<file path="src/rtl/spi_pkg.sv">
// Shared constants for the serial-flash read sequencer: SPI master register map,
// status/control bit positions, FSM state encoding and the header byte selector.
package spi_pkg;

  localparam logic REG_CTL  = 1'b0;
  localparam logic REG_DATA = 1'b1;

  localparam int CTL_SS    = 0;
  localparam int STAT_BUSY = 7;

  localparam logic [7:0] CTL_SS_ON  = 8'(1 << CTL_SS);
  localparam logic [7:0] CTL_SS_OFF = 8'h00;

  localparam int HDR_LEN = 4;

  typedef enum logic [2:0] {
    ST_IDLE,
    ST_SS_ON,
    ST_TX,
    ST_SETTLE,
    ST_POLL,
    ST_RDATA,
    ST_HOLD,
    ST_SS_OFF
  } state_t;

  // Byte idx of the outgoing stream: opcode, address MSB first, then dummies.
  function automatic logic [7:0] tx_byte(input logic [2:0]  idx,
                                         input logic [23:0] faddr,
                                         input logic [7:0]  cmd,
                                         input logic [7:0]  dummy);
    case (idx)
      3'd0:    tx_byte = cmd;
      3'd1:    tx_byte = faddr[23:16];
      3'd2:    tx_byte = faddr[15:8];
      3'd3:    tx_byte = faddr[7:0];
      default: tx_byte = dummy;
    endcase
  endfunction

endpackage

</file>
<file path="src/rtl/spi_flash_rd_ctrl.sv">
// Serial-flash READ sequencer: drives the SPI master's two-register bus to send
// opcode + 24-bit address, then streams the received data bytes out with valid/ready.
//
// state     | meaning
// ----------+--------------------------------------------------------------
// ST_IDLE   | waiting for a start with nonzero length
// ST_SS_ON  | bus write ctl = ss on
// ST_TX     | bus write tx = current header or dummy byte
// ST_SETTLE | no bus access; lets the SPI master raise its busy flag
// ST_POLL   | bus read ctl until busy clears
// ST_RDATA  | bus read rx, capture data byte
// ST_HOLD   | byte presented on stream, waiting for ready
// ST_SS_OFF | bus write ctl = ss off, done pulse visible
module spi_flash_rd_ctrl
  import spi_pkg::*;
#(
  parameter logic [7:0] CMD_READ = 8'h03,
  parameter logic [7:0] DUMMY_TX = 8'hFF,
  parameter int         LEN_W    = 8
) (
  input  logic             i_clk,
  input  logic             i_reset,
  input  logic             i_start,
  input  logic [23:0]      i_faddr,
  input  logic [LEN_W-1:0] i_len,
  input  logic             i_abort,
  output logic             o_busy,
  output logic             o_done,
  output logic             o_aborted,
  output logic [7:0]       o_rd_data,
  output logic             o_rd_valid,
  input  logic             i_rd_ready,
  output logic             o_spi_addr,
  output logic             o_spi_cs,
  output logic             o_spi_we,
  output logic [7:0]       o_spi_dat,
  input  logic [7:0]       i_spi_dat
);

  localparam logic [LEN_W-1:0] CNT_ONE = LEN_W'(1);

  state_t           state;
  logic [23:0]      faddr_q;
  logic [LEN_W-1:0] cnt;
  logic [2:0]       idx;
  logic             abort_pend;
  logic             abort_eff;

  assign abort_eff = abort_pend | i_abort;

  always_ff @(posedge i_clk or posedge i_reset) begin
    if (i_reset) begin
      state      <= ST_IDLE;
      faddr_q    <= '0;
      cnt        <= '0;
      idx        <= '0;
      abort_pend <= 1'b0;
      o_busy     <= 1'b0;
      o_done     <= 1'b0;
      o_aborted  <= 1'b0;
      o_rd_data  <= '0;
      o_rd_valid <= 1'b0;
      o_spi_addr <= REG_CTL;
      o_spi_cs   <= 1'b0;
      o_spi_we   <= 1'b0;
      o_spi_dat  <= '0;
    end else begin
      // Bus outputs are registered for the state being entered; idle by default.
      o_spi_addr <= REG_CTL;
      o_spi_cs   <= 1'b0;
      o_spi_we   <= 1'b0;
      o_spi_dat  <= '0;
      o_done     <= 1'b0;
      o_aborted  <= 1'b0;

      if (state != ST_IDLE && i_abort)
        abort_pend <= 1'b1;

      case (state)
        ST_IDLE: begin
          abort_pend <= 1'b0;
          if (i_start && i_len != '0) begin
            faddr_q   <= i_faddr;
            cnt       <= i_len;
            idx       <= '0;
            o_busy    <= 1'b1;
            o_spi_cs  <= 1'b1;
            o_spi_we  <= 1'b1;
            o_spi_dat <= CTL_SS_ON;
            state     <= ST_SS_ON;
          end
        end
        ST_SS_ON: begin
          o_spi_cs   <= 1'b1;
          o_spi_we   <= 1'b1;
          o_spi_addr <= REG_DATA;
          o_spi_dat  <= tx_byte(idx, faddr_q, CMD_READ, DUMMY_TX);
          state      <= ST_TX;
        end
        ST_TX: state <= ST_SETTLE;
        ST_SETTLE: begin
          o_spi_cs <= 1'b1;
          state    <= ST_POLL;
        end
        ST_POLL: begin
          if (i_spi_dat[STAT_BUSY]) begin
            o_spi_cs <= 1'b1;
          end else if (idx < 3'(HDR_LEN)) begin
            if (abort_eff) begin
              o_spi_cs  <= 1'b1;
              o_spi_we  <= 1'b1;
              o_spi_dat <= CTL_SS_OFF;
              o_done    <= 1'b1;
              o_aborted <= 1'b1;
              state     <= ST_SS_OFF;
            end else begin
              idx        <= idx + 3'd1;
              o_spi_cs   <= 1'b1;
              o_spi_we   <= 1'b1;
              o_spi_addr <= REG_DATA;
              o_spi_dat  <= tx_byte(idx + 3'd1, faddr_q, CMD_READ, DUMMY_TX);
              state      <= ST_TX;
            end
          end else begin
            o_spi_cs   <= 1'b1;
            o_spi_addr <= REG_DATA;
            state      <= ST_RDATA;
          end
        end
        ST_RDATA: begin
          o_rd_data  <= i_spi_dat;
          o_rd_valid <= 1'b1;
          state      <= ST_HOLD;
        end
        ST_HOLD: begin
          if (i_rd_ready) begin
            o_rd_valid <= 1'b0;
            cnt        <= cnt - CNT_ONE;
            o_spi_cs   <= 1'b1;
            o_spi_we   <= 1'b1;
            if (cnt == CNT_ONE || abort_eff) begin
              o_spi_dat <= CTL_SS_OFF;
              o_done    <= 1'b1;
              o_aborted <= abort_eff;
              state     <= ST_SS_OFF;
            end else begin
              o_spi_addr <= REG_DATA;
              o_spi_dat  <= DUMMY_TX;
              state      <= ST_TX;
            end
          end
        end
        ST_SS_OFF: begin
          o_busy <= 1'b0;
          state  <= ST_IDLE;
        end
        default: state <= ST_IDLE;
      endcase
    end
  end

endmodule
</file>
<file path="config.mk">
export PLATFORM = asap7
export DESIGN_NAME = spi_flash_rd_ctrl
export DESIGN_NICKNAME = d
export VERILOG_FILES = /design/src/rtl/spi_pkg.sv /design/src/rtl/spi_flash_rd_ctrl.sv
export SDC_FILE = /design/constraint.sdc
export NUM_CORES = 1
export LEC_CHECK = 0
export CORE_UTILIZATION = 53
export CORNER = WC
export CTS_BUF_LIST = BUFx2_ASAP7_75t_R BUFx4_ASAP7_75t_R BUFx8_ASAP7_75t_R
export DETAILED_ROUTE_END_ITERATION = 7
export DONT_BUFFER_PORTS = 1
export HOLD_SLACK_MARGIN = 12.0
export PLACE_DENSITY = 0.79
export SLEW_MARGIN = 20
export SYNTH_ARGS = -nofsm -noshare
export SYNTH_HDL_FRONTEND = slang
export SYNTH_SLANG_ARGS = --single-unit
</file>
<file path="constraint.sdc">
# times in ps, capacitances in fF
create_clock -name i_clk -period 1072 [get_ports i_clk]
set_input_delay 214.4 -clock i_clk [delete_from_list [all_inputs] [get_ports i_clk]]
set_output_delay 214.4 -clock i_clk [all_outputs]
set_load 10 [all_outputs]
</file>
# After elaboration in Yosys (flattened, before gate mapping)
# Cells that the tools add are included.
# W data, S select, Z words.
# totals
regBits	62
in_bits	45
elab_cells	108
# op_classes
add_sub_neg	2
n_lt_le_gt_ge	1
eq_ne	19
n_mux	51
bitwise	1
reduce_logical	20
# op_table
cell	n
$pmux W8 S4	3
$mux W8	7
$mux W3	10
$pmux W3 S8	1
$mux W1	21
$eq A3 B2 Y1 const B	6
$pmux W8 S2	1
$eq A3 B3 Y1 const B	4
$ne A2 B2 Y1 const B	5
$reduce_bool A2 Y1	5
$eq A3 B1 Y1 const B	3
$logic_not A3 Y1	3
$eq A8 B1 Y1 const B	1
$pmux W1 S2	4
$reduce_bool A8 Y1	1
$sub A8 B1 Y8 const B	1
$pmux W1 S3	2
$pmux W3 S2	1
$reduce_and A2 Y1	3
$reduce_and A3 Y1	2
$reduce_and A5 Y1	1
$pmux W1 S4	1
$add A3 B1 Y3 const B	1
$lt A3 B3 Y1 const B	1
5 further kinds	6

# Depth between registers and ports, before layout
# depth
word_depth	7
mapped_depth	6
ltp_nobuf	5

# Worst setup path before layout
# Ideal clock, no wire load.
# synth_path
path_type	input to register
start	in i_len[3]
end	reg cnt[5]
setup_ps	36.9
t_arrival_ps	466.4
setup_slack_ps	568.7
stages	6
path_buffers	1
path_cell_list	OR4x1 OAI21x1 NAND2x1 BUFx3 AO21x1 OAI21x1
# synth_via
elab_chain_len	4
# synth_rtl
item	line_no	rtl
start: declaration	spi_flash_rd_ctrl.sv:25	input logic [LEN_W-1:0] i_len,
$reduce_bool A8 Y1	spi_flash_rd_ctrl.sv:82	if (i_start && i_len != '0) begin
$logic_and A1 B1 Y1	spi_flash_rd_ctrl.sv:82	
$ne A2 B2 Y1 (no source line)	--	
$reduce_and A3 Y1 (no source line)	--	
end signal: assignment	spi_flash_rd_ctrl.sv:84	cnt <= i_len;
end signal: assignment	spi_flash_rd_ctrl.sv:138	cnt <= cnt - CNT_ONE;
end: declaration	spi_flash_rd_ctrl.sv:44	logic [LEN_W-1:0] cnt;
# Every way passes these cells.
# A chain may end at the register's enable or synchronous reset.

# Worst setup path in the final report
# layout_path
start	reg state[0]
end	reg cnt[0]
# layout_via
elab_chain_len	3
word_cells_on_any_way	7
cone_classes	eq/ne (3); mux (1); reduce/logical (3)
# layout_rtl
item	line_no	rtl
start: declaration	spi_flash_rd_ctrl.sv:42	state_t state;
start signal: assignment	spi_flash_rd_ctrl.sv:53	state <= ST_IDLE;
start signal: assignment	spi_flash_rd_ctrl.sv:90	state <= ST_SS_ON;
start signal: assignment	spi_flash_rd_ctrl.sv:98	state <= ST_TX;
$eq A3 B3 Y1 or $logic_not A3 Y1 (tied branches)	spi_flash_rd_ctrl.sv:79	case (state)
$ne A2 B2 Y1 (no source line) or $reduce_bool A2 Y1 (tied branches)	--	
$reduce_and A3 Y1 (no source line)	--	
# Several ways; a longest one is shown, not always the timed one.

==> results.txt <==
The power per cell area came out at 5021 mW/mm². Setup violations remaining at the end of the flow were counted as 0. For this block, the via count after detailed routing is 3,251. The simple-gate portion of the synthesized area came out at 17.55%. The starting density of the core is 54.08%. The post-synthesis cell count is 344. The terminating pin of the worst hold path is cnt[7]. The start of the worst register-to-register path is state[0]. The area of the die is 134.5 µm². In the final layout, the share of cells above drive strength 1 is 22.72%. The shortest period the worst path allows came out at 526.0 ps.

The final number of hold-violating endpoints is 0. The cell row count came out at 35. The number of max-slew violations in the final report came out at 0. After filler insertion, the fill cell instance count of the layout stands at 503. The number of buffers inserted by post-CTS setup repair is 0.

Gates resized during post-CTS repair numbered 0. STA classifies the critical path endpoint as a flop. The worst slew margin relative to its limit came out at 26.62%. Measured on the finished design, the core utilization comes to 60.13%. The first global-routing pass estimated 1.427 mm of wire. The count of yosys warnings during synthesis is 1. After the first detailed-routing iteration, the DRC count stood at 74.

TritonCTS built the clock tree. The worst-skew pair later-pin latency came out at 93 ps. In the layout the commonest cells are DFFASRHQNx1, TIEHIx1, OA21x2, INVx1, NAND2x1. The number of top-level pins came out at 68. The clock drives 62 sinks. Across the VDD grid, the largest voltage drop is 1.760 mV. The half-perimeter wire length of the detailed placement result is 628 µm. The largest family of logic cells by synthesized area is compound AO/OA/AOI/OAI gates. The transition at the pin with the smallest max-transition slack is 234.8 ps.

The horizontal extent of the die is 11.60 µm. The required time of the worst setup path came out at 1136 ps. The total overflow reported by the global router is 0. The classification of the worst setup path is reg -> reg. Data on the critical path arrives at its endpoint at 590 ps. The number of standard cells in the final layout excluding fillers is 475.

The final-stage net count came out at 446. Of the total synthesized cell area, the portion taken by XOR and XNOR cells is 0%. The total negative slack for setup checks is 0 ps.

The global-route total usage across every layer is 8.018%. Buffers placed on the I/O ports in this run total 0. The fraction of the yosys area taken by sequential cells is 48.12%.

The final antenna diode count came out at 0. The run finished with clean final reports. The first detailed-routing pass ran for 2 iterations. The number of cells traversed by the worst hold path is 1. The maximum clock frequency came out at 1.901 GHz.

The global placement routability congestion came out at 0.5716. In this run the static leakage power is 488.5 nW. In this run the most critical hold path is launched from cnt[7]. The final cycle utilization of the critical path is 49.07%. The post-synthesis instance area is 48.84 µm². Including well taps, the total number of placed cells is 456. The clock-pin slew reported for the worst setup and hold paths after clock tree synthesis is 48 ps. The internal reg-to-reg setup slack is 546 ps.

The total of max-cap violations came out at 0. The classification of the worst-slack hold path is reg -> reg. The worst setup skew after layout came out at 9.252 ps. Setup repair after global routing left no endpoint under its margin. The mean cell area of the mapped netlist is 0.1420 µm². STA classifies the critical path startpoint as a flop. The area share of fa/ha/maj cells after synthesis is 0%. The number of different library cells in the post-synthesis netlist came out at 26.

The synthesis-to-finish area growth is 11.19%. The number of global-route vias before repair is 3,068. The maximum buffer depth of the clock tree came out at 2. The worst register-to-register path has a depth of 5.

The largest net degree at the start of global routing is 56. CTS placed an instance of BUFx2 at the clock tree root. The count of nets left with antenna violations once routing finished came out at 0. The clock buffer count from CTS came out at 9. The maximum fanout encountered on the critical timing path is 13. The number of remaining DRC errors is 0.

After detailed routing, the number of vias per cell comes to 6.844. In this run the critical register-to-register path is captured at cnt[0]. The die boundary height came out at 11.60 µm. The level count of the clock H-tree is 3.

After clock tree synthesis, the flow added hold-fix buffers numbering 0. For this block, the routed nets add up to 863 µm of wire. The core area came out at 90.32 µm². The register bit total from synthesis came out at 62. The post-synthesis compound-gate area fraction came out at 27.01%.

The final routed wire length divided by cell count came out at 1.817 µm.
-- metal layers --
layer	wire length (µm)	track usage, %	up-vias
M3	384	14.47	182
M4	100	3.340	37
M2	339	18.84	1811
M5	39	3.245	0
M6	0	0	0
M7	0	0	-
M1	-	-	1221
-- registers in the layout, indices dropped and copies added (netlist names), 3 cells and up --
register	cells
o_spi_dat	8
cnt	8
state	3
faddr_q	24
o_rd_data	8
idx	3
-- cell usage after synthesis --
master / number / share of area [%]
OA22x2: 2 / 0.60
OR3x1: 9 / 1.6
OR2x2: 3 / 0.54
INVx1: 45 / 4.0
OAI21x1: 12 / 2.9
NOR2x1: 2 / 0.36
AOI22x1: 4 / 1.2
AND4x1: 2 / 0.42
AND5x1: 2 / 0.48
NAND2x1: 44 / 7.9
OA21x2: 45 / 9.4
OAI22x1: 1 / 0.30
OR4x1: 6 / 1.3
AND2x2: 16 / 2.9
OA31x2: 1 / 0.45
AO21x1: 23 / 4.1
BUFx2: 19 / 2.8
TIEHIx1: 1 / 0.090
AND3x1: 12 / 2.1
BUFx3: 2 / 0.36
AOI21x1: 9 / 2.1
AO32x1: 3 / 0.72
DFFASRHQNx1: 62 / 48
AO221x1: 7 / 2.1
AO22x1: 9 / 2.4
OA211x2: 3 / 0.72
-- stage by stage --
stage	worst slack, ps	power (mW)	hold WS, ps	area [µm²]
floorplan	568.7	0.2332	86.83	51.51
global route	523.6	0.2828	96.77	54.31
global placement	420.5	0.2391	92.18	52.18
finish	546.0	0.2727	94.50	54.31
detailed placement	416.4	0.2410	93.38	52.18
CTS	456.1	0.2708	92.23	53.45
-- cells by family (layout without fill, tap and decap cells) --
logic type / count (synthesis) / count (layout)
AO/OA/AOI/OAI: 119 / 119
buffers and inverters: 66 / 66
flip-flops: 62 / 62
other: 1 / 62
AND/OR/NAND/NOR: 96 / 96
-- how the worst max path moves through the flow --
stage	start	to	slack (ps)	cells past startpoint
detailed placement	i_len[3]	cnt[5]	416	6
finish	state[0]	cnt[0]	546	5
global placement	i_len[3]	cnt[5]	420	6
floorplan	i_len[3]	cnt[5]	569	6
CTS	state[2]	cnt[0]	456	6
global route	state[0]	cnt[0]	524	5
-- power breakdown --
group          internal (mW)  switching, mW
clock                 0.0125         0.0184
combinational         0.0571         0.0763
sequential            0.0856         0.0223
total                  0.155          0.117
-- worst max-delay path, cell delays in order (launching register included) --
cell,delay [ps]
DFFASRHQNx1,152
INVx1,72
OR4x1,86
NAND2x1,93
OA21x2,59
OA22x2,32
-- area by class of cell --
type | instances | area (µm²) | share of cell area, %
tie cells | 62 | 2.712 | 4.993
well taps | 70 | 2.041 | 3.758
repair buffers | 6 | 1.021 | 1.879
inverters | 45 | 1.997 | 3.678
multi-input cells | 215 | 21.77 | 40.08
clock buffers | 11 | 1.006 | 1.852
flip-flops and latches | 62 | 23.50 | 43.28
clock inverters | 4 | 0.2624 | 0.4832
(Power assumes the default switching activity.)
